==> config.mk <==
export PLATFORM = ihp-sg13g2
export DESIGN_NAME = mem_arbiter_flat
export DESIGN_NICKNAME = d
export VERILOG_FILES = /design/src/rtl/mem_arbiter_pkg.sv /design/src/rtl/mem_arbiter_if.sv /design/src/rtl/mem_arbiter.sv /design/src/flat_wrapper.sv
export SDC_FILE = /design/constraint.sdc
export NUM_CORES = 1
export LEC_CHECK = 0
export BUFFER_PORTS_ARGS = -buffer_cell sg13g2_buf_2
export CORE_AREA = 20 20 83 86
export CTS_CLUSTER_SIZE = 5
export DETAILED_ROUTE_END_ITERATION = 16
export DIE_AREA = 0 0 103 106
export HOLD_SLACK_MARGIN = 0.02
export PLACE_DENSITY = 0.74
export SKIP_CTS_REPAIR_TIMING = 1
export SLEW_MARGIN = 30
export SYNTH_ARGS = -nofsm -noshare
export SYNTH_HDL_FRONTEND = slang
export SYNTH_SLANG_ARGS = --single-unit
==> constraint.sdc <==
create_clock -name clock -period 1.2 [get_ports clock]
set_clock_uncertainty 0.1 [all_clocks]
set_input_delay 0.06 -clock clock [delete_from_list [all_inputs] [get_ports clock]]
set_output_delay 0.06 -clock clock [all_outputs]
set_load 0.05 [all_outputs]
==> src/rtl/mem_arbiter_pkg.sv <==
// Shared types and widths for the CPU/DMA memory arbiter.
package mem_arbiter_pkg;

  localparam int ADDR_W = 4;
  localparam int DATA_W = 8;

  typedef enum logic [1:0] {
    IDLE    = 2'd0,
    OWN_CPU = 2'd1,
    OWN_DMA = 2'd2
  } state_t;

  typedef enum logic {
    OWNER_CPU = 1'b0,
    OWNER_DMA = 1'b1
  } owner_t;

endpackage

==> src/rtl/mem_arbiter_if.sv <==
// Requester, grant/ack and memory-side signals of the arbiter.
interface mem_arbiter_if;
  import mem_arbiter_pkg::*;

  logic              cpu_req;
  logic              cpu_we;
  logic [ADDR_W-1:0] cpu_addr;
  logic [DATA_W-1:0] cpu_wdata;
  logic              dma_req;
  logic              dma_we;
  logic [ADDR_W-1:0] dma_addr;
  logic [DATA_W-1:0] dma_wdata;
  logic              cpu_gnt;
  logic              dma_gnt;
  logic              cpu_ack;
  logic              dma_ack;
  logic [DATA_W-1:0] rdata;
  logic [ADDR_W-1:0] mem_address;
  logic [DATA_W-1:0] mem_data_in;
  logic              mem_read;
  logic              mem_write;
  logic [DATA_W-1:0] mem_data_out;

  modport slave (
    input  cpu_req, cpu_we, cpu_addr, cpu_wdata,
    input  dma_req, dma_we, dma_addr, dma_wdata,
    input  mem_data_out,
    output cpu_gnt, dma_gnt, cpu_ack, dma_ack, rdata,
    output mem_address, mem_data_in, mem_read, mem_write
  );

  modport master (
    output cpu_req, cpu_we, cpu_addr, cpu_wdata,
    output dma_req, dma_we, dma_addr, dma_wdata,
    output mem_data_out,
    input  cpu_gnt, dma_gnt, cpu_ack, dma_ack, rdata,
    input  mem_address, mem_data_in, mem_read, mem_write
  );

endinterface

==> src/rtl/mem_arbiter.sv <==
// Two-requester (CPU/DMA) single-port memory arbiter with registered grants.
// Define MEM_ARB_BURST_LIMIT_EN to force hand-over after BURST_MAX accesses.
module mem_arbiter
  import mem_arbiter_pkg::*;
#(
  parameter int BURST_MAX = 4
) (
  input  logic          clock,
  input  logic          reset,
  mem_arbiter_if.slave  bus
);

`ifdef MEM_ARB_BURST_LIMIT_EN
  localparam bit BURST_LIMIT_EN = 1'b1;
`else
  localparam bit BURST_LIMIT_EN = 1'b0;
`endif

  localparam logic [3:0] BURST_LIMIT =
    (BURST_MAX < 1)  ? 4'd1  :
    (BURST_MAX > 15) ? 4'd15 : 4'(BURST_MAX);

  state_t            state, state_nxt;
  owner_t            last_owner, last_owner_nxt;
  logic [3:0]        burst_cnt, burst_inc;
  logic              burst_hit;
  logic              cpu_acc, dma_acc, access;
  logic              acc_we;
  logic [ADDR_W-1:0] acc_addr;
  logic [DATA_W-1:0] acc_wdata;

  assign cpu_acc = (state == OWN_CPU) && bus.cpu_req;
  assign dma_acc = (state == OWN_DMA) && bus.dma_req;
  assign access  = cpu_acc || dma_acc;

  always_comb begin
    acc_we    = 1'b0;
    acc_addr  = '0;
    acc_wdata = '0;
    if (cpu_acc) begin
      acc_we    = bus.cpu_we;
      acc_addr  = bus.cpu_addr;
      acc_wdata = bus.cpu_wdata;
    end else if (dma_acc) begin
      acc_we    = bus.dma_we;
      acc_addr  = bus.dma_addr;
      acc_wdata = bus.dma_wdata;
    end
  end

  assign bus.mem_read    = access && !acc_we;
  assign bus.mem_write   = access && acc_we;
  assign bus.mem_address = acc_addr;
  assign bus.mem_data_in = acc_wdata;
  assign bus.cpu_gnt     = (state == OWN_CPU);
  assign bus.dma_gnt     = (state == OWN_DMA);

  // Hit is judged on the post-access count so the limiting access itself completes.
  assign burst_inc = (burst_cnt == 4'hF) ? burst_cnt : burst_cnt + 4'd1;
  assign burst_hit = BURST_LIMIT_EN && (burst_inc == BURST_LIMIT);

  always_comb begin
    state_nxt      = state;
    last_owner_nxt = last_owner;
    case (state)
      IDLE: begin
        if (bus.cpu_req && bus.dma_req)
          state_nxt = (last_owner == OWNER_DMA) ? OWN_CPU : OWN_DMA;
        else if (bus.cpu_req)
          state_nxt = OWN_CPU;
        else if (bus.dma_req)
          state_nxt = OWN_DMA;
      end
      OWN_CPU: begin
        if (!bus.cpu_req || (burst_hit && bus.dma_req)) begin
          last_owner_nxt = OWNER_CPU;
          state_nxt      = bus.dma_req ? OWN_DMA : IDLE;
        end
      end
      OWN_DMA: begin
        if (!bus.dma_req || (burst_hit && bus.cpu_req)) begin
          last_owner_nxt = OWNER_DMA;
          state_nxt      = bus.cpu_req ? OWN_CPU : IDLE;
        end
      end
      default: state_nxt = IDLE;
    endcase
  end

  always_ff @(posedge clock) begin
    if (reset) begin
      state       <= IDLE;
      last_owner  <= OWNER_DMA;
      burst_cnt   <= '0;
      bus.cpu_ack <= 1'b0;
      bus.dma_ack <= 1'b0;
      bus.rdata   <= '0;
    end else begin
      state       <= state_nxt;
      last_owner  <= last_owner_nxt;
      if (state_nxt != state)
        burst_cnt <= '0;
      else if (access)
        burst_cnt <= burst_inc;
      bus.cpu_ack <= cpu_acc;
      bus.dma_ack <= dma_acc;
      if (access && !acc_we)
        bus.rdata <= bus.mem_data_out;
    end
  end

endmodule
==> src/flat_wrapper.sv <==
// flat-port wrapper written by rule: the top's interface ports become plain ports
module mem_arbiter_flat import mem_arbiter_pkg::*;
#(
  parameter int BURST_MAX = 4
)
  (clock, reset, bus_cpu_req, bus_cpu_we, bus_cpu_addr, bus_cpu_wdata, bus_dma_req, bus_dma_we, bus_dma_addr, bus_dma_wdata, bus_mem_data_out, bus_cpu_gnt, bus_dma_gnt, bus_cpu_ack, bus_dma_ack, bus_rdata, bus_mem_address, bus_mem_data_in, bus_mem_read, bus_mem_write);
  mem_arbiter_if bus_i ();
  input  logic clock;
  input  logic reset;
  input wire logic [$bits(bus_i.cpu_req)-1:0] bus_cpu_req;
  input wire logic [$bits(bus_i.cpu_we)-1:0] bus_cpu_we;
  input wire logic [$bits(bus_i.cpu_addr)-1:0] bus_cpu_addr;
  input wire logic [$bits(bus_i.cpu_wdata)-1:0] bus_cpu_wdata;
  input wire logic [$bits(bus_i.dma_req)-1:0] bus_dma_req;
  input wire logic [$bits(bus_i.dma_we)-1:0] bus_dma_we;
  input wire logic [$bits(bus_i.dma_addr)-1:0] bus_dma_addr;
  input wire logic [$bits(bus_i.dma_wdata)-1:0] bus_dma_wdata;
  input wire logic [$bits(bus_i.mem_data_out)-1:0] bus_mem_data_out;
  output wire logic [$bits(bus_i.cpu_gnt)-1:0] bus_cpu_gnt;
  output wire logic [$bits(bus_i.dma_gnt)-1:0] bus_dma_gnt;
  output wire logic [$bits(bus_i.cpu_ack)-1:0] bus_cpu_ack;
  output wire logic [$bits(bus_i.dma_ack)-1:0] bus_dma_ack;
  output wire logic [$bits(bus_i.rdata)-1:0] bus_rdata;
  output wire logic [$bits(bus_i.mem_address)-1:0] bus_mem_address;
  output wire logic [$bits(bus_i.mem_data_in)-1:0] bus_mem_data_in;
  output wire logic [$bits(bus_i.mem_read)-1:0] bus_mem_read;
  output wire logic [$bits(bus_i.mem_write)-1:0] bus_mem_write;
  assign bus_i.cpu_req = bus_cpu_req;
  assign bus_i.cpu_we = bus_cpu_we;
  assign bus_i.cpu_addr = bus_cpu_addr;
  assign bus_i.cpu_wdata = bus_cpu_wdata;
  assign bus_i.dma_req = bus_dma_req;
  assign bus_i.dma_we = bus_dma_we;
  assign bus_i.dma_addr = bus_dma_addr;
  assign bus_i.dma_wdata = bus_dma_wdata;
  assign bus_i.mem_data_out = bus_mem_data_out;
  assign bus_cpu_gnt = bus_i.cpu_gnt;
  assign bus_dma_gnt = bus_i.dma_gnt;
  assign bus_cpu_ack = bus_i.cpu_ack;
  assign bus_dma_ack = bus_i.dma_ack;
  assign bus_rdata = bus_i.rdata;
  assign bus_mem_address = bus_i.mem_address;
  assign bus_mem_data_in = bus_i.mem_data_in;
  assign bus_mem_read = bus_i.mem_read;
  assign bus_mem_write = bus_i.mem_write;
  mem_arbiter #(.BURST_MAX(BURST_MAX)) u_core (.clock(clock), .reset(reset), .bus(bus_i));
endmodule
==> results of run 1 <==
## power by group
group / internal (uW) / total [uW] / switching, uW
clock: 52.6 / 133 / 79.9
sequential: 600 / 607 / 7.45
combinational: 114 / 243 / 129
## critical path: stages (launching register included)
cell      delay [ns]
dfrbpq_2        0.22
nor2b_2         0.18
buf_8           0.12
nand3_1         0.09
o21ai_1         0.07
buf_4           0.15
## synth_stat cells
master	number	area share
o21ai_1	15	0.090
or2_1	2	0.012
a21o_1	2	0.017
inv_1	16	0.057
mux2_1	8	0.096
nand3_1	13	0.078
tiehi	1	0.0048
nor2b_2	2	0.017
nor2_1	2	0.0096
nand2b_1	2	0.012
buf_4	1	0.0096
dfrbpq_1	13	0.42
nor2b_1	19	0.11
a22oi_1	1	0.0071
a21oi_1	2	0.012
buf_1	3	0.014
buf_2	3	0.018
nand2_1	3	0.014
## per-stage QoR
step	util	total power [uW]	setup TNS (ns)	instance area [um2]
after global placement	0.585	826	0	2210
after floorplan	-	750	-0.561	1630
after detailed placement	0.585	831	0	2210
final	0.651	983	0	2460
after global routing	0.651	1020	-0.402	2460
after CTS	0.594	958	-1.05	2240
## sequential cells by signal (all words and copies together) (netlist names)
| name | cells |
|---|---|
| u_core.bus.cpu_ack | 1 |
| u_core.bus.rdata | 8 |
| u_core.bus.dma_ack | 1 |
| u_core.last_owner | 1 |
| u_core.state | 2 |
## final cells by class
type,count,share of cell area
clock buffers,3,0.0111
flip-flops and latches,13,0.261
multi-input cells,71,0.296
inverters,16,0.0377
repair buffers,84,0.354
clock inverters,1,0.00222
tie cells,13,0.0384
## metal layers
metal,vias up,track usage,share of wire
Metal3,2,0.0968,0.52
Metal2,411,0.109,0.47
Metal4,0,0,0.00069
Metal1,527,-,-
Metal5,-,0,0
## path summary, 6_finish.rpt
| check | cells after the start | start | endpoint | slack (ns) |
|---|---|---|---|---|
| worst max-delay path | 5 | u_core.state[0]$_SDFFE_PP0P_ | bus_mem_data_in[5] | 0.03 |
| worst min-delay path | 4 | bus_dma_req | u_core.bus.dma_ack$_SDFF_PP0_ | 0.02 |
| worst max register to register | 5 | u_core.state[0]$_SDFFE_PP0P_ | u_core.bus.rdata[4]$_SDFFE_PP0P_ | 0.05 |
| worst min register to register | 2 | u_core.state[0]$_SDFFE_PP0P_ | u_core.state[1]$_SDFFE_PP0P_ | 0.27 |
## cell families after synthesis
group                  Yosys count  share of synthesized area
multiplexers                     8                     0.0956
flip-flops                      13                      0.419
other                            1                    0.00478
buffers and inverters           23                     0.0992
AO/OA/AOI/OAI                   20                      0.125
AND/OR/NAND/NOR                 43                      0.256
==> summary.txt, run 1 <==
Global route
  – First-pass GRT wire length: 5930 um
  – GRT Total Usage: 0.0511
  – GRT overflow: 0
  – Initial antenna violation count: 0
  – Vias in the first global route: 914
  – Largest net degree at the start of global routing: 9

Synth
  – Seq cells post-synth: 13
  – Post-Synthesis Cell Area: 1520 um2
  – Synthesis Warnings: 1
  – Sequential fraction of the synthesis area: 0.419
  – Syn Inst Count: 108
  – Mean post-synth cell area: 14.1 um2
  – Synth cell types: 18

Power
  – Lkg Pwr: 0.0988 uW
  – Worst IR Drop VDD: 4510 uV
  – Pwr dens: 400 nW/um2

Layout
  – Multi-input logic area: 728 um2
  – Most common cell after layout, fill and taps aside: buf_2
  – Fin cells: 201
  – Most frequent cells in the layout: buf_2, nor2b_1, inv_1
  – Share of layout cells above drive strength 1: 0.393
  – Reg area: 640 um2
  – Fin nets: 240
  – Area Growth Syn to Fin: 61.8%
  – Ant diodes: 0
  – Filler instances: 207

Timing
  – RSZ-0062 raised after global routing: yes
  – Fmax achieved: 857 MHz
  – Worst Tran Pin Value: 0.192 ns
  – Worst Hold Slack: 0.0245 ns
  – Worst setup margin: 0.0336 ns
  – Finish-stage setup viols: 0
  – Period utilisation layout: 0.972
  – Max-fanout violation count: 0
  – Hold Fails Final Rpt: 0
  – Slew HR: 0.923
  – Slew Viols, Final: 0
  – Period minus WS final: 1.17 ns

Worst setup path
  – WP data required: 1.04 ns
  – Setup crit start kind: flop
  – CP max FO: 8
  – Crit path kind: flop to output port
  – CP Capture Type: output port
  – Critical path arrival: 1.01 ns

Die
  – Core ar.: 3770 um2
  – Std-Cell Rows: 16
  – Tap Cells: 0
  – Die ar.: 10900 um2
  – Die X: 103 um
  – Die H: 106 um
  – Initial Util: 0.402
  – Total I/O pin count: 64

Placement
  – GP Congestion: 0.629
  – DP Worst Slack: 0.0575 ns
  – Port Buffer Count: 63
  – Hpwl dp: 3660 um
  – Cells after DPL: 187

Clocking
  – Htree depth: 1
  – Number of clock sinks: 13
  – CTS Root Cell: buf_2
  – Worst-case clock buffer depth: 2
  – TritonCTS Buffers: 3
  – CTS tree: built
  – Clock latency at the later pin of the worst-skew pair: 0.16 ns
  – Clk slew on worst S/H paths: 0.07 ns

Detailed routing
  – DRT antenna net count: 0
  – WL per Instance: 21.7 um
  – TritonRoute pass-1 iters: 4
  – Metal4 WL: 3 um
  – Metal3 wire len: 2290 um
  – Wl on Metal2: 2070 um
  – Vias post-DR: 940
  – 1st-iter DRT viols: 42
  – Residual DRC: 0
  – DR vias/cell: 4.68
  – Post-Route WL: 4370 um

Job
  – Max-Cap Viols: 0

Run status
  – Outcome: complete, no violations

Worst hold path
  – Min-delay worst type: primary input to flop
Note: power is estimated with default switching activity, not from simulation.
==> run 2, diff against run 1 <==
==> constraint.sdc (replaced) <==
create_clock -name clock -period 1.2 [get_ports clock]
set_clock_uncertainty 0.1 [all_clocks]
set_input_delay 0.06 -clock clock [delete_from_list [all_inputs] [get_ports clock]]
set_output_delay 0.06 -clock clock [all_outputs]
set_load 0.02 [all_outputs]
==> summary.txt, run 2 (synthesis results as in run 1) <==
Timing
  – Slew Viols, Final: 0
  – Hold Fails Final Rpt: 0
  – Worst Tran Pin Value: 0.181 ns
  – Finish-stage setup viols: 0
  – Fmax achieved: 850 MHz
  – RSZ-0062 raised after global routing: yes
  – Period minus WS final: 1.18 ns
  – Worst setup margin: 0.0236 ns
  – Slew HR: 0.928
  – Period utilisation layout: 0.980
  – Max-fanout violation count: 0

Detailed routing
  – Residual DRC: 0
  – TritonRoute pass-1 iters: 4
  – WL per Instance: 21.1 um
  – 1st-iter DRT viols: 29
  – DR vias/cell: 4.79
  – Vias post-DR: 958
  – DRT antenna net count: 0
  – Post-Route WL: 4210 um

Layout
  – Most common cell after layout, fill and taps aside: buf_2
  – Filler instances: 204
  – Post-route cell area: 2390 um2
  – Share of layout cells above drive strength 1: 0.380
  – Biggest regs: u_core.bus.rdata (8), u_core.state (2)
  – Ant diodes: 0
  – Fin nets: 239
  – Most frequent cells in the layout: buf_2, nor2b_1, inv_1
  – Area Growth Syn to Fin: 57.2%
  – Largest register FFs: 8
  – Most flops, register: u_core.bus.rdata
  – Post-layout util: 0.633

Clocking
  – Clk slew on worst S/H paths: 0.07 ns
  – Number of clock sinks: 13
  – CTS Root Cell: buf_2
  – TritonCTS Buffers: 3
  – CTS tree: built
  – Worst-case clock buffer depth: 2
  – Htree depth: 1
  – Clock latency at the later pin of the worst-skew pair: 0.17 ns

Worst setup path
  – Worst R2R Start: u_core.state[0]$_SDFFE_PP0P_
  – Critical path origin: u_core.state[0]$_SDFFE_PP0P_
  – Worst reg2reg setup slack: 0.20 ns
  – Crit path kind: flop to output port
  – CP Capture Type: output port
  – R2R depth: 4
  – CP max FO: 6
  – Critical path arrival: 1.02 ns
  – Worst r2r dst: u_core.bus.rdata[1]$_SDFFE_PP0P_
  – Setup crit end: bus_mem_data_in[6]
  – Setup crit start kind: flop
  – WP data required: 1.04 ns

Die
  – Die H: 106 um
  – Core ar.: 3770 um2
  – Initial Util: 0.402
  – Total I/O pin count: 64
  – Die X: 103 um
  – Tap Cells: 0
  – Die ar.: 10900 um2
  – Std-Cell Rows: 16

Power
  – Pwr dens: 395 nW/um2
  – Lkg Pwr: 0.103 uW
  – Worst IR Drop VDD: 3340 uV
  – Total power: 943 uW

Placement
  – DP Worst Slack: 0.0966 ns
  – Hpwl dp: 3610 um
  – Port Buffer Count: 63
  – GP Congestion: 0.591
  – Placed Area: 2210 um2

Worst hold path
  – Min-delay worst type: primary input to flop

Global route
  – Vias in the first global route: 986
  – Largest net degree at the start of global routing: 9
  – GRT overflow: 0
  – First-pass GRT wire length: 6240 um
  – GRT Total Usage: 0.0525
  – Initial antenna violation count: 0

Job
  – Max-Cap Viols: 0

Run status
  – Outcome: complete, no violations
[run 2: cell types whose count changed in the layout (fill, tap and decap cells not counted)]
cell | previous run | this run
buf_1 | 12 | 14
buf_16 | 0 | 1
buf_2 | 57 | 67
buf_4 | 13 | 1
buf_8 | 3 | 2
dlygate4sd3_1 | 2 | 1
inv_1 | 16 | 17
inv_4 | 1 | 0
[run 2: metal layers]
metal / share of wire / wire, um / vias up / GRT usage
Metal1: - / - / 528 / -
Metal5: 0 / 0 / - / 0
Metal2: 0.42 / 1750 / 421 / 0.103
Metal3: 0.58 / 2430 / 9 / 0.106
Metal4: 0.0076 / 32 / 0 / 0
[run 2: worst min-delay path by stage]
| stage | startpoint | to | depth (start not counted) |
|---|---|---|---|
| floorplan | bus_dma_req | u_core.state[1]$_SDFFE_PP0P_ | 2 |
| global placement | bus_dma_req | u_core.state[1]$_SDFFE_PP0P_ | 3 |
| detailed placement | bus_dma_req | u_core.state[1]$_SDFFE_PP0P_ | 3 |
| CTS | bus_dma_req | u_core.state[1]$_SDFFE_PP0P_ | 3 |
| global route | bus_mem_data_out[2] | u_core.bus.rdata[2]$_SDFFE_PP0P_ | 3 |
| finish | bus_dma_req | u_core.state[0]$_SDFFE_PP0P_ | 3 |
[run 2: through the flow]
stage / TNS [ns] / hold WS [ns] / std cells
floorplan: 0 / 0.0455 / 120
global placement: 0 / 0.138 / 186
detailed placement: 0 / 0.137 / 186
CTS: -0.727 / -0.0583 / 190
global route: -0.173 / 0.0264 / 200
finish: 0 / 0.0258 / 200
[run 2: final cells by class]
type	instances	area, um2	area share
clock buffer	3	27.2	0.0114
clock inverter	1	5.44	0.00228
inverter	16	87.1	0.0365
multi-input combinational	71	728	0.305
sequential	13	640	0.268
tie	13	94.3	0.0395
timing repair buffer	83	806	0.337
[run 2: worst max-delay path: stages, from the launching register on]
cell	delay (ns)
dfrbpq_2	0.23
nor2b_2	0.14
buf_8	0.09
buf_2	0.08
nand3_1	0.11
o21ai_1	0.07
buf_2	0.13
[run 2: where the power goes]
part	switching (uW)	internal (uW)
combinational	91.9	109
sequential	7.04	599
clock	82.8	52.7
==> run 3, diff against run 2 <==
--- a/config.mk
+++ b/config.mk
@@ -5,13 +5,16 @@
 export SDC_FILE = /design/constraint.sdc
 export NUM_CORES = 1
 export LEC_CHECK = 0
+export ABC_AREA = 1
 export BUFFER_PORTS_ARGS = -buffer_cell sg13g2_buf_2
 export CORE_AREA = 20 20 83 86
+export CTS_BUF_LIST = sg13g2_buf_16
 export CTS_CLUSTER_SIZE = 5
 export DETAILED_ROUTE_END_ITERATION = 16
 export DIE_AREA = 0 0 103 106
 export HOLD_SLACK_MARGIN = 0.02
-export PLACE_DENSITY = 0.74
+export PLACE_DENSITY = 0.75
+export RECOVER_POWER = 25
 export SKIP_CTS_REPAIR_TIMING = 1
 export SLEW_MARGIN = 30
 export SYNTH_ARGS = -nofsm -noshare
==> summary.txt, run 3 <==
Synth
  – Leading area contributor after synthesis: dfrbpq_1
  – Mean post-synth cell area: 12.2 um2
  – Most common cell in the netlist: inv_1
  – Syn Inst Count: 127
  – Top post-synthesis cells by count: inv_1, nand2_1, o21ai_1
  – Synth cell types: 20
  – Main synth FF type: dfrbpq_1
  – Post-Synthesis Cell Area: 1550 um2
  – Sequential fraction of the synthesis area: 0.411
  – Synth top area share: 0.411
  – Synth area leaders: dfrbpq_1, nand2_1, inv_1
  – Synthesis Warnings: 1
  – Seq cells post-synth: 13

Clocking
  – Number of clock sinks: 13
  – Htree depth: 1
  – CTS tree: built
  – TritonCTS Buffers: 3
  – Clock latency at the later pin of the worst-skew pair: 0.12 ns
  – CTS Root Cell: buf_16
  – Clk slew on worst S/H paths: 0.02 ns
  – Worst-case clock buffer depth: 2

Timing
  – Max-fanout violation count: 0
  – Finish-stage setup viols: 1
  – Period minus WS final: 1.20 ns
  – Fin Setup TNS: -0.000791 ns
  – Hold Fails Final Rpt: 0
  – Worst setup margin: -0.000791 ns
  – Period utilisation layout: 1.00
  – Fmax achieved: 833 MHz
  – Slew HR: 0.934
  – Slew Viols, Final: 0
  – Worst Tran Pin Value: 0.164 ns

Die
  – Std-Cell Rows: 16
  – Initial Util: 0.410
  – Total I/O pin count: 64
  – Core ar.: 3770 um2
  – Die X: 103 um
  – Tap Cells: 0
  – Die ar.: 10900 um2
  – Die H: 106 um

Global route
  – GRT overflow: 0
  – GRT Total Usage: 0.0571
  – First-pass GRT wire length: 6540 um
  – Vias in the first global route: 978
  – Largest net degree at the start of global routing: 9
  – Initial antenna violation count: 0

Worst setup path
  – Crit-path max cell delay: 0.21 ns
  – Crit path kind: flop to output port
  – Setup crit start kind: flop
  – CP max FO: 5
  – CP Capture Type: output port
  – WP data required: 1.04 ns
  – Critical Path, Cell by Cell: inv_4, nand3_1, buf_2, buf_1, buf_1, o21ai_1, buf_2
  – Critical path arrival: 1.04 ns
  – Critical-path top delay cell: dfrbpq_2

Detailed routing
  – Post-Route WL: 4740 um
  – DR vias/cell: 4.62
  – Vias post-DR: 1035
  – DR top layer: Metal4
  – WL per Instance: 21.1 um
  – TritonRoute pass-1 iters: 4
  – Residual DRC: 0
  – Metal4 WL: 97 um
  – Metal3 wire len: 2010 um
  – 1st-iter DRT viols: 91
  – Wl on Metal2: 2630 um
  – DRT antenna net count: 0

Placement
  – Hpwl dp: 3920 um
  – GP Congestion: 0.595
  – Port Buffer Count: 63
  – DP Worst Slack: 0.00418 ns

Job
  – Max-Cap Viols: 0

Run status
  – Failing checks: setup timing
  – Outcome: complete, but fails checks

Layout
  – Ant diodes: 0
  – Biggest regs: u_core.bus.rdata (8), u_core.state (2)
  – Most common cell after layout, fill and taps aside: buf_2
  – Fin nets: 263
  – Most frequent cells in the layout: buf_2, inv_1, nand2_1
  – Filler instances: 206
  – Area Growth Syn to Fin: 61.4%
  – Share of layout cells above drive strength 1: 0.326
  – Most flops, register: u_core.bus.rdata
  – Largest register FFs: 8

Worst hold path
  – Min-delay worst type: primary input to flop

Power
  – Pwr dens: 656 nW/um2
  – Total power: 1640 uW
  – Worst IR Drop VDD: 3910 uV
  – Lkg Pwr: 0.0972 uW
-- run 3: cell count changes in the layout (fill, tap and decap cells not counted), sizes merged, moves of 2 or more --
cell,before,now
inv,17,30
mux2,8,0
nor2b,21,10
nand2b,2,8
nand2,3,26
nor2,2,7
or2,2,0
nand3,13,10
-- run 3: metrics by stage --
stage               instance area [um2]  hold slack, ns  utilization  std cells
floorplan                          1630          0.0236            -        139
global placement                   2240           0.118        0.592        206
detailed placement                 2240           0.122        0.592        206
CTS                                2380        -0.00844        0.630        210
global route                       2500           0.113        0.662        224
finish                             2500          0.0875        0.662        224
-- run 3: worst max-delay path: cells and delay by family (launching register included) --
family	cells	cell delay (ns)
buffers and inverters	5	0.46
AOI/OAI and AO/OA	1	0.10
DFF	1	0.21
and+or+nand+nor	1	0.15
-- run 3: worst paths after layout --
path                                        from                          endpoint  slack (ns)  cells past startpoint
setup / recovery    u_core.state[0]$_SDFFE_PP0P_                bus_mem_data_in[7]     -0.0008                      7
hold / removal                       bus_cpu_req    u_core.last_owner$_SDFFE_PP1P_        0.09                      3
setup reg to reg    u_core.state[0]$_SDFFE_PP0P_  u_core.bus.rdata[2]$_SDFFE_PP0P_        0.05                      8
hold reg to reg   u_core.last_owner$_SDFFE_PP1P_    u_core.last_owner$_SDFFE_PP1P_        0.21                      2
-- run 3: cell families after synthesis --
logic type | share of synthesized area
AOI/OAI and AO/OA | 0.115
DFF | 0.411
buffers and inverters | 0.130
and+or+nand+nor | 0.339
other | 0.00469
-- run 3: cell type report --
class	count	area, um2	share of cell area
Multi-Input combinational cell	81	702	0.281
Tie cell	13	94.3	0.0378
Timing Repair Buffer	84	755	0.302
Clock inverter	1	5.44	0.00218
Clock buffer	3	136	0.0545
Sequential cell	13	640	0.256
Inverter	29	165	0.0661
-- run 3: report_power, final --
group | switching, uW | internal, uW
clock | 129 | 366
combinational | 236 | 209
sequential | 26.2 | 672
-- run 3: per-layer routing --
metal | global-route usage | vias up
Metal4 | 0 | 0
Metal1 | - | 575
Metal2 | 0.152 | 437
Metal5 | 0 | -
Metal3 | 0.0862 | 23
